==> config.mk <==
export PLATFORM = asap7
export DESIGN_NAME = adc_avg_filter_flat
export DESIGN_NICKNAME = d
export VERILOG_FILES = /design/src/rtl/adc_avg_filter_if.sv /design/src/rtl/adc_avg_filter.sv /design/src/flat_wrapper.sv
export SDC_FILE = /design/constraint.sdc
export NUM_CORES = 1
export LEC_CHECK = 0
export ABC_AREA = 1
export BUFFER_PORTS_ARGS = -buffer_cell BUFx2_ASAP7_75t_R
export CAP_MARGIN = 20
export CORE_ASPECT_RATIO = 0.9
export CORE_MARGIN = 1
export CORE_UTILIZATION = 55
export CORNER = BC
export CTS_CLUSTER_SIZE = 16
export DETAILED_ROUTE_END_ITERATION = 10
export PLACE_DENSITY = 0.9
export RECOVER_POWER = 25
export SYNTH_ARGS = -nofsm -noshare
export SYNTH_HDL_FRONTEND = slang
export SYNTH_SLANG_ARGS = --single-unit
==> constraint.sdc <==
# times in ps, capacitances in fF
create_clock -name clk -period 290 [get_ports clk]
set_input_delay 0 -clock clk [delete_from_list [all_inputs] [get_ports clk]]
set_output_delay 0 -clock clk [all_outputs]
set_load 5 [all_outputs]
==> src/rtl/adc_avg_filter_if.sv <==
// Valid-qualified sample stream: used for raw ADC samples in and block averages out.
interface adc_avg_filter_if #(
    parameter int unsigned WIDTH = 12
);
    logic             valid;
    logic [WIDTH-1:0] data;

    modport master (output valid, output data);
    modport slave  (input  valid, input  data);
endinterface

==> src/rtl/adc_avg_filter.sv <==
// Block-average decimator: sums 2^L valid ADC samples and emits one rounded
// (half-up) average per block as a single-cycle valid pulse.
module adc_avg_filter #(
    parameter int unsigned ADC_WIDTH    = 12,
    parameter int unsigned MAX_LOG2_LEN = 8
) (
    input  logic                  clk,
    input  logic                  rst,
    input  logic                  param_wen_i,
    input  logic [31:0]           avg_log2_len_i,
    input  logic                  avg_en_i,
    adc_avg_filter_if.slave       sample_if,
    adc_avg_filter_if.master      avg_if,
    output logic [31:0]           avg_count_o
);
    localparam int unsigned ACC_W = ADC_WIDTH + MAX_LOG2_LEN;
    localparam int unsigned LEN_W = $clog2(MAX_LOG2_LEN + 1);
    localparam int unsigned CNT_W = MAX_LOG2_LEN;

    localparam logic [1:0] IDLE  = 2'd0;
    localparam logic [1:0] ACCUM = 2'd1;
    localparam logic [1:0] DUMP  = 2'd2;

    logic [1:0]           state_q,     state_d;
    logic [LEN_W-1:0]     len_q,       len_d;
    logic [ACC_W-1:0]     acc_q,       acc_d;
    logic [CNT_W-1:0]     cnt_q,       cnt_d;
    logic [ACC_W-1:0]     final_sum_q, final_sum_d;
    logic                 avg_valid_q, avg_valid_d;
    logic [ADC_WIDTH-1:0] avg_data_q,  avg_data_d;
    logic [31:0]          avg_count_q, avg_count_d;

    logic [LEN_W-1:0]     len_clamp_c;
    logic [CNT_W:0]       blk_len_c;
    logic [CNT_W-1:0]     cnt_last_c;
    logic                 cnt_full_c;
    logic [ACC_W-1:0]     round_c;
    logic [ACC_W-1:0]     avg_full_c;
    logic [ACC_W-1:0]     sample_ext_c;

    // Requested lengths above the accumulator's headroom saturate to the max.
    assign len_clamp_c  = (avg_log2_len_i > 32'(MAX_LOG2_LEN)) ? LEN_W'(MAX_LOG2_LEN)
                                                               : LEN_W'(avg_log2_len_i);
    assign blk_len_c    = (CNT_W + 1)'(1) << len_q;
    assign cnt_last_c   = CNT_W'(blk_len_c - (CNT_W + 1)'(1));
    assign cnt_full_c   = (cnt_q == cnt_last_c);
    assign sample_ext_c = ACC_W'(sample_if.data);

    // Half-up rounding: add half an LSB of the shifted result before the shift.
    assign round_c    = (len_q == '0) ? '0 : (ACC_W'(1) << (len_q - LEN_W'(1)));
    assign avg_full_c = (final_sum_q + round_c) >> len_q;

    always_comb begin
        state_d     = state_q;
        len_d       = len_q;
        acc_d       = acc_q;
        cnt_d       = cnt_q;
        final_sum_d = final_sum_q;
        avg_valid_d = 1'b0;
        avg_data_d  = avg_data_q;
        avg_count_d = avg_count_q;

        // DUMP always publishes, regardless of enable or parameter writes.
        if (state_q == DUMP) begin
            avg_valid_d = 1'b1;
            avg_data_d  = ADC_WIDTH'(avg_full_c);
            avg_count_d = avg_count_q + 32'd1;
        end

        if (param_wen_i) begin
            len_d   = len_clamp_c;
            acc_d   = '0;
            cnt_d   = '0;
            state_d = avg_en_i ? ACCUM : IDLE;
        end else if (!avg_en_i) begin
            acc_d   = '0;
            cnt_d   = '0;
            state_d = IDLE;
        end else begin
            case (state_q)
                IDLE: begin
                    acc_d   = '0;
                    cnt_d   = '0;
                    state_d = ACCUM;
                end
                ACCUM: begin
                    if (sample_if.valid) begin
                        if (cnt_full_c) begin
                            final_sum_d = acc_q + sample_ext_c;
                            acc_d       = '0;
                            cnt_d       = '0;
                            state_d     = DUMP;
                        end else begin
                            acc_d = acc_q + sample_ext_c;
                            cnt_d = cnt_q + CNT_W'(1);
                        end
                    end
                end
                DUMP: begin
                    if (sample_if.valid) begin
                        if (len_q == '0) begin
                            final_sum_d = sample_ext_c;
                            state_d     = DUMP;
                        end else begin
                            acc_d   = sample_ext_c;
                            cnt_d   = CNT_W'(1);
                            state_d = ACCUM;
                        end
                    end else begin
                        state_d = ACCUM;
                    end
                end
                default: begin
                    acc_d   = '0;
                    cnt_d   = '0;
                    state_d = IDLE;
                end
            endcase
        end
    end

    always_ff @(posedge clk) begin
        if (rst) begin
            state_q     <= IDLE;
            len_q       <= '0;
            acc_q       <= '0;
            cnt_q       <= '0;
            final_sum_q <= '0;
            avg_valid_q <= 1'b0;
            avg_data_q  <= '0;
            avg_count_q <= '0;
        end else begin
            state_q     <= state_d;
            len_q       <= len_d;
            acc_q       <= acc_d;
            cnt_q       <= cnt_d;
            final_sum_q <= final_sum_d;
            avg_valid_q <= avg_valid_d;
            avg_data_q  <= avg_data_d;
            avg_count_q <= avg_count_d;
        end
    end

    assign avg_if.valid = avg_valid_q;
    assign avg_if.data  = avg_data_q;
    assign avg_count_o  = avg_count_q;

endmodule

==> src/flat_wrapper.sv <==
// flat-port wrapper written by rule: the top's interface ports become plain ports
module adc_avg_filter_flat 
#(
    parameter int unsigned ADC_WIDTH    = 12,
    parameter int unsigned MAX_LOG2_LEN = 8
)
  (clk, rst, param_wen_i, avg_log2_len_i, avg_en_i, avg_count_o, sample_if_valid, sample_if_data, avg_if_valid, avg_if_data);
  adc_avg_filter_if #(.WIDTH((12))) sample_if_i ();
  adc_avg_filter_if #(.WIDTH((12))) avg_if_i ();
  input  logic clk;
  input  logic rst;
  input  logic param_wen_i;
  input  logic [31:0] avg_log2_len_i;
  input  logic avg_en_i;
  output logic [31:0] avg_count_o;
  input wire logic [$bits(sample_if_i.valid)-1:0] sample_if_valid;
  input wire logic [$bits(sample_if_i.data)-1:0] sample_if_data;
  output wire logic [$bits(avg_if_i.valid)-1:0] avg_if_valid;
  output wire logic [$bits(avg_if_i.data)-1:0] avg_if_data;
  assign sample_if_i.valid = sample_if_valid;
  assign sample_if_i.data = sample_if_data;
  assign avg_if_valid = avg_if_i.valid;
  assign avg_if_data = avg_if_i.data;
  adc_avg_filter #(.ADC_WIDTH(ADC_WIDTH), .MAX_LOG2_LEN(MAX_LOG2_LEN)) u_core (.clk(clk), .rst(rst), .param_wen_i(param_wen_i), .avg_log2_len_i(avg_log2_len_i), .avg_en_i(avg_en_i), .sample_if(sample_if_i), .avg_if(avg_if_i), .avg_count_o(avg_count_o));
endmodule
==> impl_metrics.csv, run 1 <==
group,metric,value,unit
outcome,outcome,"finished with violations",
outcome,violations,"negative setup slack",
sta,fin_setup_tns,-602,ps
floorplan,initial_utilization,0.557,
critical_path,crit_type,"reg2reg",
finish,stdcell_count,1514,
finish,design_area,157,sq um
yosys,synth_area_leaders,"DFFHQNx1 (23%), AOI21x1 (12%), NAND2x1 (7.8%)",
routing,vias_per_cell,7.25,
placement,place_ws,-22.6,ps
power_and_ir_drop,power.leakage,116,nW
yosys,synth_nets,1171,
sta,worst_clock_skew,5.38,ps
clock_network,cts-buffers-inserted,9,
yosys,yosysTopAreaCell,"DFFHQNx1",
routing,dr.pass1.iters,4,
critical_path,cp_slowest_cell,"DFFHQNx1",
finish,antenna_cells,0,
finish,nets,1454,
routing,dr.first_iter.drc_count,155,
finish,final_layout_size_suffix_gt1_frac,0.383,
clock_network,cts_root_buf,"BUFx4",
yosys,synth_seq_cells,99,
placement,placed_cell_area,147,sq um
floorplan,core_area,229,sq um
clock_network,cts_sinks,99,
critical_path,crit_chain,"BUFx6f, NAND2x2, BUFx3, NOR2x2, XNOR2x2, AND3x1, AND4x1, NAND3x2, AND2x4, NOR2x2, BUFx6f, BUFx6f, OA21x2, AND2x2",
min_path,hold_class,"in2reg",
sta,finalSetupViolations,32,
sta,rsz0062_at_grt,"yes",
yosys,synthCells,1120,
critical_path,slowest_delay,42,ps
routing,wire_per_inst,2.09,um
clock_network,htree_levels,3,
placement,dp_cells,1423,
grt,grt_pass1_vias,10200,
floorplan,fp.dieW,18.0,um
sta,relSlewSlack,0.644,
grt,grt_pass1_wl,4740,um
yosys,yosysWarnings,1,
clock_network,cts_tree,"built",
routing,drc,0,
floorplan,die_area,297,sq um
sta,timing.fmax,3160,MHz
routing,wl_m2,1020,um
placement,place_hpwl,2260,um
yosys,synth_area,127,sq um
placement,numPortBuffers,93,
sta,period_share,1.09,
finish,area_growth,23.0,%
power_and_ir_drop,vdd_drop_max,3.57,mV
sta,setup_slack,-26.4,ps
sta,tightest_slew,114,ps
floorplan,ios,94,
critical_path,critPathLaunchType,"flop",
grt,grt_max_degree,37,
sta,layout_min_cycle_time,316,ps
yosys,syn_avg_cell_area,0.114,sq um
grt,grtUsageTotal,0.121,
routing,ant_nets,0,
yosys,ys.flop_type,"DFFHQNx1",
critical_path,cp_top_family,"simple AND/OR/NAND/NOR gates",
sta,hold_viol_final,0,
grt,grt_overflow_total,0,
yosys,ys_seq_area_frac,0.227,
critical_path,cp.required,334,ps
routing,wl,3160,um
critical_path,end_kind,"flop",
flow_run,cap_violations,0,
clock_network,clockBufferDepth,2,
yosys,synth_cell_types,42,
routing,dr_wl_m3,1710,um
critical_path,cp.arrival,360,ps
yosys,yosysMostFrequentCell,"INVx1",
placement,place_congestion,0.630,
floorplan,num_rows,53,
critical_path,cp_num_buf_inv,4,
yosys,synthArstFlopShare,0,
clock_network,clk_pin_slew_worst_paths,23,ps
clock_network,clock_latency,53,ps
floorplan,die_h,16.4,um
routing,wl_m4,335,um
critical_path,crit_fanout,7,
yosys,synth_top_area_frac,0.227,
sta,slew_viol_final,0,
yosys,synth_common_cells,"INVx1 (154), AOI21x1 (127), NAND2x1 (113)",
critical_path,cpMostUsedCell,"BUFx6f",
routing,vias,11000,
power_and_ir_drop,p_per_area,6970,nW/um^2
-- registers in the layout, indices dropped and copies added, names as in the netlist --
register and count:
u_core.state_q 2, u_core.len_q 4, u_core.final_sum_q 20, u_core.avg_if.data 12
u_core.acc_q 20, u_core.avg_if.valid 1, u_core.cnt_q 8, u_core.avg_count_o 32
-- logic make-up (layout without fill, tap and decap cells) --
| kind of cell | count (synthesis) | in the layout | share of synthesized area |
|---|---|---|---|
| flip-flops | 99 | 99 | 0.227 |
| buffers and inverters | 204 | 492 | 0.0911 |
| AO/OA/AOI/OAI | 354 | 354 | 0.304 |
| XOR/XNOR | 45 | 45 | 0.0566 |
| adder cells (fa/ha/maj) | 6 | 6 | 0.00732 |
| AND/OR/NAND/NOR | 412 | 412 | 0.314 |
-- final timing paths --
| path | from | to | slack, ps | cells after the start |
|---|---|---|---|---|
| setup / recovery | u_core.len_q[2]$_SDFFE_PP0P_ | u_core.final_sum_q[9]$_SDFFE_PP0P_ | -26 | 14 |
| hold / removal | avg_log2_len_i[30] | u_core.len_q[1]$_SDFFE_PP0P_ | 2 | 6 |
| setup reg to reg | u_core.len_q[2]$_SDFFE_PP0P_ | u_core.final_sum_q[9]$_SDFFE_PP0P_ | -26 | 14 |
| hold reg to reg | u_core.avg_count_o[15]$_SDFFE_PP0P_ | u_core.avg_count_o[15]$_SDFFE_PP0P_ | 41 | 1 |
-- stage by stage --
step | util | hold WS (ps) | power (mW)
global route | 0.685 | 1.81 | 1.11
floorplan | - | 0.356 | 0.667
detailed placement | 0.641 | 17.9 | 0.712
global placement | 0.641 | 18.0 | 0.709
CTS | 0.671 | 0.153 | 1.08
finish | 0.685 | 2.40 | 1.09
-- power by group --
group | internal, mW | switching (mW)
clock network | 0.164 | 0.212
registers | 0.517 | 0.00407
logic | 0.0891 | 0.105
-- cell usage in the layout (no fill, tap or decap), types with 21 or more instances in the layout --
cell type  count
INVx1        153
BUFx6f        21
AND3x1        51
BUFx3        150
OA21x2        46
DFFHQNx1      99
AND2x2        47
OAI21x1       74
AO21x1        87
AOI21x1      127
BUFx2        137
NAND2x1      105
NOR2x1       110
XOR2x2        33
-- layout make-up --
class / instances / area [sq um]
multi-input cells: 817 / 88.2
fillers: 924 / 72.1
flip-flops and latches: 99 / 28.9
repair buffers: 310 / 26.4
inverters: 166 / 7.63
well taps: 106 / 3.09
clock buffers: 11 / 1.59
clock inverters: 5 / 0.875
-- repair_timing --
action / in CTS / in global routing
gates cloned: 0 / 1
setup buffers: 11 / 21
hold buffers: 43 / 0
resized for setup: 7 / 22
endpoints found under the hold margin: 35 / 0
endpoints found under the setup margin: 31 / 47
pin swaps: 30 / 30
-- worst register-to-register path: cells and delay by family (launching register included) --
family,cells,stage delay (ps)
xor+xnor,1,23
compound gates,1,17
simple gates,8,152
flops,1,42
buf+inv,4,76
-- routing by layer --
| layer | part of all wire | global-route usage |
|---|---|---|
| M2 | 0.32 | 0.258 |
| M3 | 0.54 | 0.270 |
| M4 | 0.11 | 0.0318 |
| M5 | 0.031 | 0.0213 |
| M6 | 0 | 0 |
| M7 | 0 | 0 |
Note: power is estimated with default switching activity, not from simulation.
==> run 2: changes to the inputs <==
--- a/config.mk
+++ b/config.mk
@@ -12,3 +12,3 @@
 export CORE_MARGIN = 1
-export CORE_UTILIZATION = 55
+export CORE_UTILIZATION = 50
 export CORNER = BC
@@ -16,3 +16,4 @@
 export DETAILED_ROUTE_END_ITERATION = 10
-export PLACE_DENSITY = 0.9
+export MAX_ROUTING_LAYER = M5
+export PLACE_DENSITY = 0.85
 export RECOVER_POWER = 25
--- a/constraint.sdc
+++ b/constraint.sdc
@@ -4,2 +4,2 @@
 set_output_delay 0 -clock clk [all_outputs]
-set_load 5 [all_outputs]
+set_load 1 [all_outputs]
==> impl_metrics.csv, run 2 (synthesis gave the netlist of run 1 again) <==
group,metric,value,unit
routing,wire_per_inst,1.95,um
routing,ant_nets,0,
finish,design_area,157,sq um
critical_path,reg2reg_depth,14,
routing,wl,2940,um
finish,nets,1447,
power_and_ir_drop,pwr-share-clk,0.322,
floorplan,num_rows,55,
power_and_ir_drop,vdd_drop_max,3.59,mV
critical_path,cp_slowest_cell,"DFFHQNx2",
critical_path,critPathLaunchType,"flop",
power_and_ir_drop,p_switching,0.335,mW
sta,setup_slack,-23.3,ps
critical_path,crit_type,"reg2reg",
min_path,worstHoldPathCells,5,
floorplan,die_h,17.1,um
sta,tightest_slew,116,ps
floorplan,fp.dieW,18.8,um
clock_network,cts_tree,"built",
sta,layout_min_cycle_time,313,ps
sta,hold_viol_final,0,
placement,numPortBuffers,93,
finish,final_common_cell,"INVx1",
clock_network,clockBufferDepth,2,
critical_path,ff2ff_setup_slack,-23,ps
clock_network,cts_root_buf,"BUFx4",
sta,relSlewSlack,0.637,
outcome,outcome,"finished with violations",
clock_network,cts_sinks,99,
grt,grt_pass1_vias,9905,
critical_path,cp.arrival,353,ps
sta,timing.fmax,3190,MHz
sta,slew_viol_final,0,
power_and_ir_drop,p_per_area,6710,nW/um^2
finish,mostFrequentLayoutCells,"INVx1 (153), BUFx2 (139), BUFx3 (139), AOI21x1 (127)",
clock_network,cts-buffers-inserted,9,
power_and_ir_drop,sequentialPowerShare,0.497,
grt,grt_pass1_wl,4640,um
routing,drc,0,
finish,area_growth,22.9,%
floorplan,core_area,249,sq um
floorplan,ios,94,
power_and_ir_drop,power.leakage,115,nW
critical_path,cp.required,330,ps
placement,place_congestion,0.711,
grt,grtUsageTotal,0.139,
floorplan,initial_utilization,0.511,
critical_path,crit_fanout,8,
clock_network,clk_pin_slew_worst_paths,27,ps
power_and_ir_drop,netSwitchingFraction,0.319,
outcome,violations,"negative setup slack",
sta,fin_setup_tns,-515,ps
critical_path,slowest_delay,57,ps
routing,dr.pass1.iters,4,
placement,placed_cell_area,146,sq um
finish,largest_register_ff_count,32,
grt,grt_max_degree,37,
flow_run,cap_violations,0,
floorplan,die_area,323,sq um
sta,hold_ws,2.66,ps
finish,antenna_cells,0,
sta,period_share,1.08,
power_and_ir_drop,combPwrFrac,0.181,
placement,place_hpwl,2230,um
sta,finalSetupViolations,38,
min_path,hold_class,"in2reg",
grt,grt_overflow_total,0,
finish,final_layout_size_suffix_gt1_frac,0.379,
routing,vias_per_cell,6.95,
routing,vias,10500,
routing,dr.first_iter.drc_count,114,
power_and_ir_drop,p_int,0.715,mW
critical_path,end_kind,"flop",
clock_network,clock_latency,54,ps
sta,worst_clock_skew,6.92,ps
sta,rsz0062_at_grt,"yes",
clock_network,htree_levels,3,
critical_path,crit_chain,"BUFx6f, NAND2x2, INVx3, BUFx3, AO21x1, XOR2x2, AND4x2, NAND3x2, AND2x4, NOR2x2, AND2x4, BUFx6f, OAI21x1, AOI21x1",
==> run 2: path summary, 6_finish.rpt <==
path                                         endpoint                           startpoint
setup / recovery  u_core.final_sum_q[19]$_SDFFE_PP0P_         u_core.len_q[0]$_SDFFE_PP0P_
hold / removal          u_core.acc_q[10]$_SDFFE_PP0P_                   sample_if_data[10]
setup reg to reg  u_core.final_sum_q[19]$_SDFFE_PP0P_         u_core.len_q[0]$_SDFFE_PP0P_
hold reg to reg   u_core.avg_count_o[15]$_SDFFE_PP0P_  u_core.avg_count_o[15]$_SDFFE_PP0P_
==> run 2: metrics by stage <==
stage	setup WS, ps	power, mW	util	instances
after floorplan	-31.4	0.665	-	1120
after global placement	-17.0	0.707	0.586	1424
after detailed placement	-21.1	0.709	0.586	1424
after CTS	-15.2	1.05	0.619	1497
after global routing	-31.5	1.07	0.628	1511
final	-23.3	1.05	0.628	1511
==> run 2: what timing repair did <==
action	CTS	global route
setup buffers	11	14
endpoints found under the setup margin	35	41
hold endpoints to repair	38	0
hold buffers	45	0
cloned	1	1
pin swaps	26	32
resized for setup	25	19
==> run 2: power by group through the flow <==
stage,sequential (mW),combinational (mW),clock [mW]
floorplan,0.543,0.122,0
global placement,0.542,0.165,0
detailed placement,0.542,0.167,0
CTS,0.521,0.184,0.341
global route,0.522,0.197,0.354
finish,0.521,0.190,0.338
==> run 2: layout make-up <==
cell class	count	area [sq um]
flip-flops and latches	99	28.9
multi-input cells	818	88.4
clock buffers	9	0.919
inverters	166	7.64
repair buffers	302	25.8
fillers	1072	92.8
well taps	110	3.21
clock inverters	7	1.69
==> run 2: worst max-delay path: cells and delay by family (launching register included) <==
family                    cells  cell delay [ps]
and+or+nand+nor               6              116
buffers and inverters         4               62
DFF                           1               57
AOI/OAI and AO/OA             3               35
xor gates and xnor gates      1               25
==> run 2: metal layers <==
metal / part of all wire / GRT usage / wire length, um / up-vias
M2: 0.35 / 0.242 / 1040 / 5532
M6: 0 / - / 0 / 0
M7: 0 / - / 0 / -
M3: 0.52 / 0.230 / 1520 / 654
M5: 0.029 / 0.0249 / 86 / 0
M1: - / - / - / 4226
M4: 0.10 / 0.0189 / 298 / 91
==> run 3: changes to the inputs <==
- RECOVER_POWER: 25 -> 50
- REMOVE_ABC_BUFFERS: default -> 1
- SKIP_CTS_REPAIR_TIMING: default -> 1
==> impl_metrics.csv, run 3 (synthesis gave the netlist of run 1 again) <==
group,metric,value,unit
outcome,outcome,"finished with violations",
outcome,violations,"negative setup slack",
grt,grtUsageTotal,0.129,
critical_path,end_kind,"flop",
finish,largest_register_ff_count,32,
power_and_ir_drop,netSwitchingFraction,0.305,
min_path,hold_class,"in2reg",
finish,antenna_cells,0,
critical_path,cp_slowest_cell,"DFFHQNx2",
flow_run,cap_violations,0,
floorplan,num_rows,55,
power_and_ir_drop,sequentialPowerShare,0.482,
sta,timing.fmax,3180,MHz
placement,place_hpwl,2180,um
routing,wl,2790,um
finish,final_common_cell,"INVx1",
finish,area_growth,21.7,%
power_and_ir_drop,p_int,0.752,mW
clock_network,cts-buffers-inserted,9,
floorplan,core_area,249,sq um
placement,numPortBuffers,93,
sta,rsz0062_at_grt,"yes",
clock_network,clockBufferDepth,2,
floorplan,die_h,17.1,um
clock_network,cts_tree,"built",
clock_network,clock_latency,54,ps
critical_path,crit_chain,"BUFx6f, NAND2x2, INVx3, BUFx6f, AO21x1, XOR2x2, AND4x1, NAND3x2, AND2x4, NOR2x2, BUFx6f, INVx6, AO21x1, AO21x1, AND2x2",
routing,ant_nets,0,
finish,finalCoreUtilization,0.621,
finish,final_layout_size_suffix_gt1_frac,0.371,
placement,place_congestion,0.667,
grt,grt_overflow_total,0,
clock_network,cts_sinks,99,
power_and_ir_drop,p_total,1.08,mW
sta,period_share,1.09,
floorplan,initial_utilization,0.511,
sta,worst_clock_skew,4.98,ps
sta,layout_min_cycle_time,315,ps
critical_path,ff2ff_setup_slack,-25,ps
clock_network,clk_pin_slew_worst_paths,26,ps
sta,relSlewSlack,0.606,
critical_path,cp.arrival,369,ps
power_and_ir_drop,pwr-share-clk,0.346,
sta,hold_ws,2.83,ps
grt,grt_pass1_vias,9246,
grt,grt_max_degree,37,
critical_path,crit_fanout,7,
sta,tightest_slew,126,ps
power_and_ir_drop,combPwrFrac,0.172,
finish,nets,1424,
sta,finalSetupViolations,34,
sta,setup_slack,-24.9,ps
routing,dr.first_iter.drc_count,144,
critical_path,cp.required,345,ps
min_path,worstHoldPathCells,6,
floorplan,ios,94,
power_and_ir_drop,p_per_area,6980,nW/um^2
finish,design_area,155,sq um
power_and_ir_drop,vdd_drop_max,3.65,mV
grt,grt_pass1_wl,4280,um
floorplan,die_area,323,sq um
critical_path,critPathLaunchType,"flop",
critical_path,slowest_delay,53,ps
finish,mostFrequentLayoutCells,"INVx1 (154), BUFx2 (139), AOI21x1 (127), BUFx3 (113), NAND2x1 (107)",
clock_network,cts_root_buf,"BUFx4",
routing,vias,10300,
floorplan,fp.dieW,18.8,um
routing,wire_per_inst,1.88,um
routing,vias_per_cell,6.92,
routing,dr.pass1.iters,4,
sta,hold_viol_final,0,
power_and_ir_drop,power.leakage,113,nW
power_and_ir_drop,p_switching,0.330,mW
critical_path,reg2reg_depth,15,
sta,slew_viol_final,0,
clock_network,htree_levels,3,
placement,placed_cell_area,145,sq um
routing,drc,0,
critical_path,crit_type,"reg2reg",
finish,fillers,1127,
[run 3: cell count changes in the layout (fill, tap and decap cells not counted), moves of 2 or more]
cell | before | now
AND2x2 | 45 | 48
AND2x4 | 6 | 3
AND3x1 | 52 | 54
AND3x4 | 3 | 0
BUFx3 | 139 | 113
INVx3 | 5 | 3
NAND3x1 | 17 | 15
NAND3x2 | 3 | 5
NOR2x1 | 108 | 106
NOR2x2 | 19 | 22
[run 3: worst max-delay path, delay by kind of cell (launching register included)]
kind,cells,cell delay [ps]
XOR/XNOR,1,26
AND/OR/NAND/NOR,6,102
flip-flops,1,53
AO/OA/AOI/OAI,3,53
buffers and inverters,5,73
[run 3: final timing paths]
check                                                          from                             endpoint
worst min register to register  u_core.avg_count_o[15]$_SDFFE_PP0P_  u_core.avg_count_o[15]$_SDFFE_PP0P_
worst max-delay path                   u_core.len_q[1]$_SDFFE_PP0P_  u_core.final_sum_q[10]$_SDFFE_PP0P_
worst min-delay path                             sample_if_data[11]        u_core.acc_q[11]$_SDFFE_PP0P_
worst max register to register         u_core.len_q[1]$_SDFFE_PP0P_  u_core.final_sum_q[10]$_SDFFE_PP0P_
[run 3: cell type report]
class | instances | area [sq um] | share of cell area
Clock inverter | 6 | 1.44 | 0.00931
Inverter | 166 | 7.65 | 0.0494
Multi-Input combinational cell | 818 | 88.4 | 0.570
Tap cell | 110 | 3.21 | 0.0207
Sequential cell | 99 | 28.9 | 0.186
Clock buffer | 10 | 1.36 | 0.00875
Timing Repair Buffer | 279 | 24.0 | 0.155
[run 3: per-stage QoR]
stage,cells,setup TNS [ps],worst slack (ps)
floorplan,1082,-8302,-179
global placement,1414,-345,-20.4
detailed placement,1414,-506,-27.5
CTS,1430,-525,-26.6
global route,1488,-788,-31.9
finish,1488,-559,-24.9
[run 3: power by group through the flow]
stage	combinational, mW	sequential (mW)	clock (mW)
global placement	0.164	0.542	0
CTS	0.166	0.521	0.376
floorplan	0.110	0.544	0
detailed placement	0.166	0.542	0
finish	0.186	0.521	0.374
global route	0.194	0.522	0.390
[run 3: layer usage]
layer | track usage | wire [um]
M6 | - | 0
M4 | 0.0213 | 263
M3 | 0.199 | 1380
M5 | 0.0164 | 36
M2 | 0.245 | 1110
M7 | - | 0
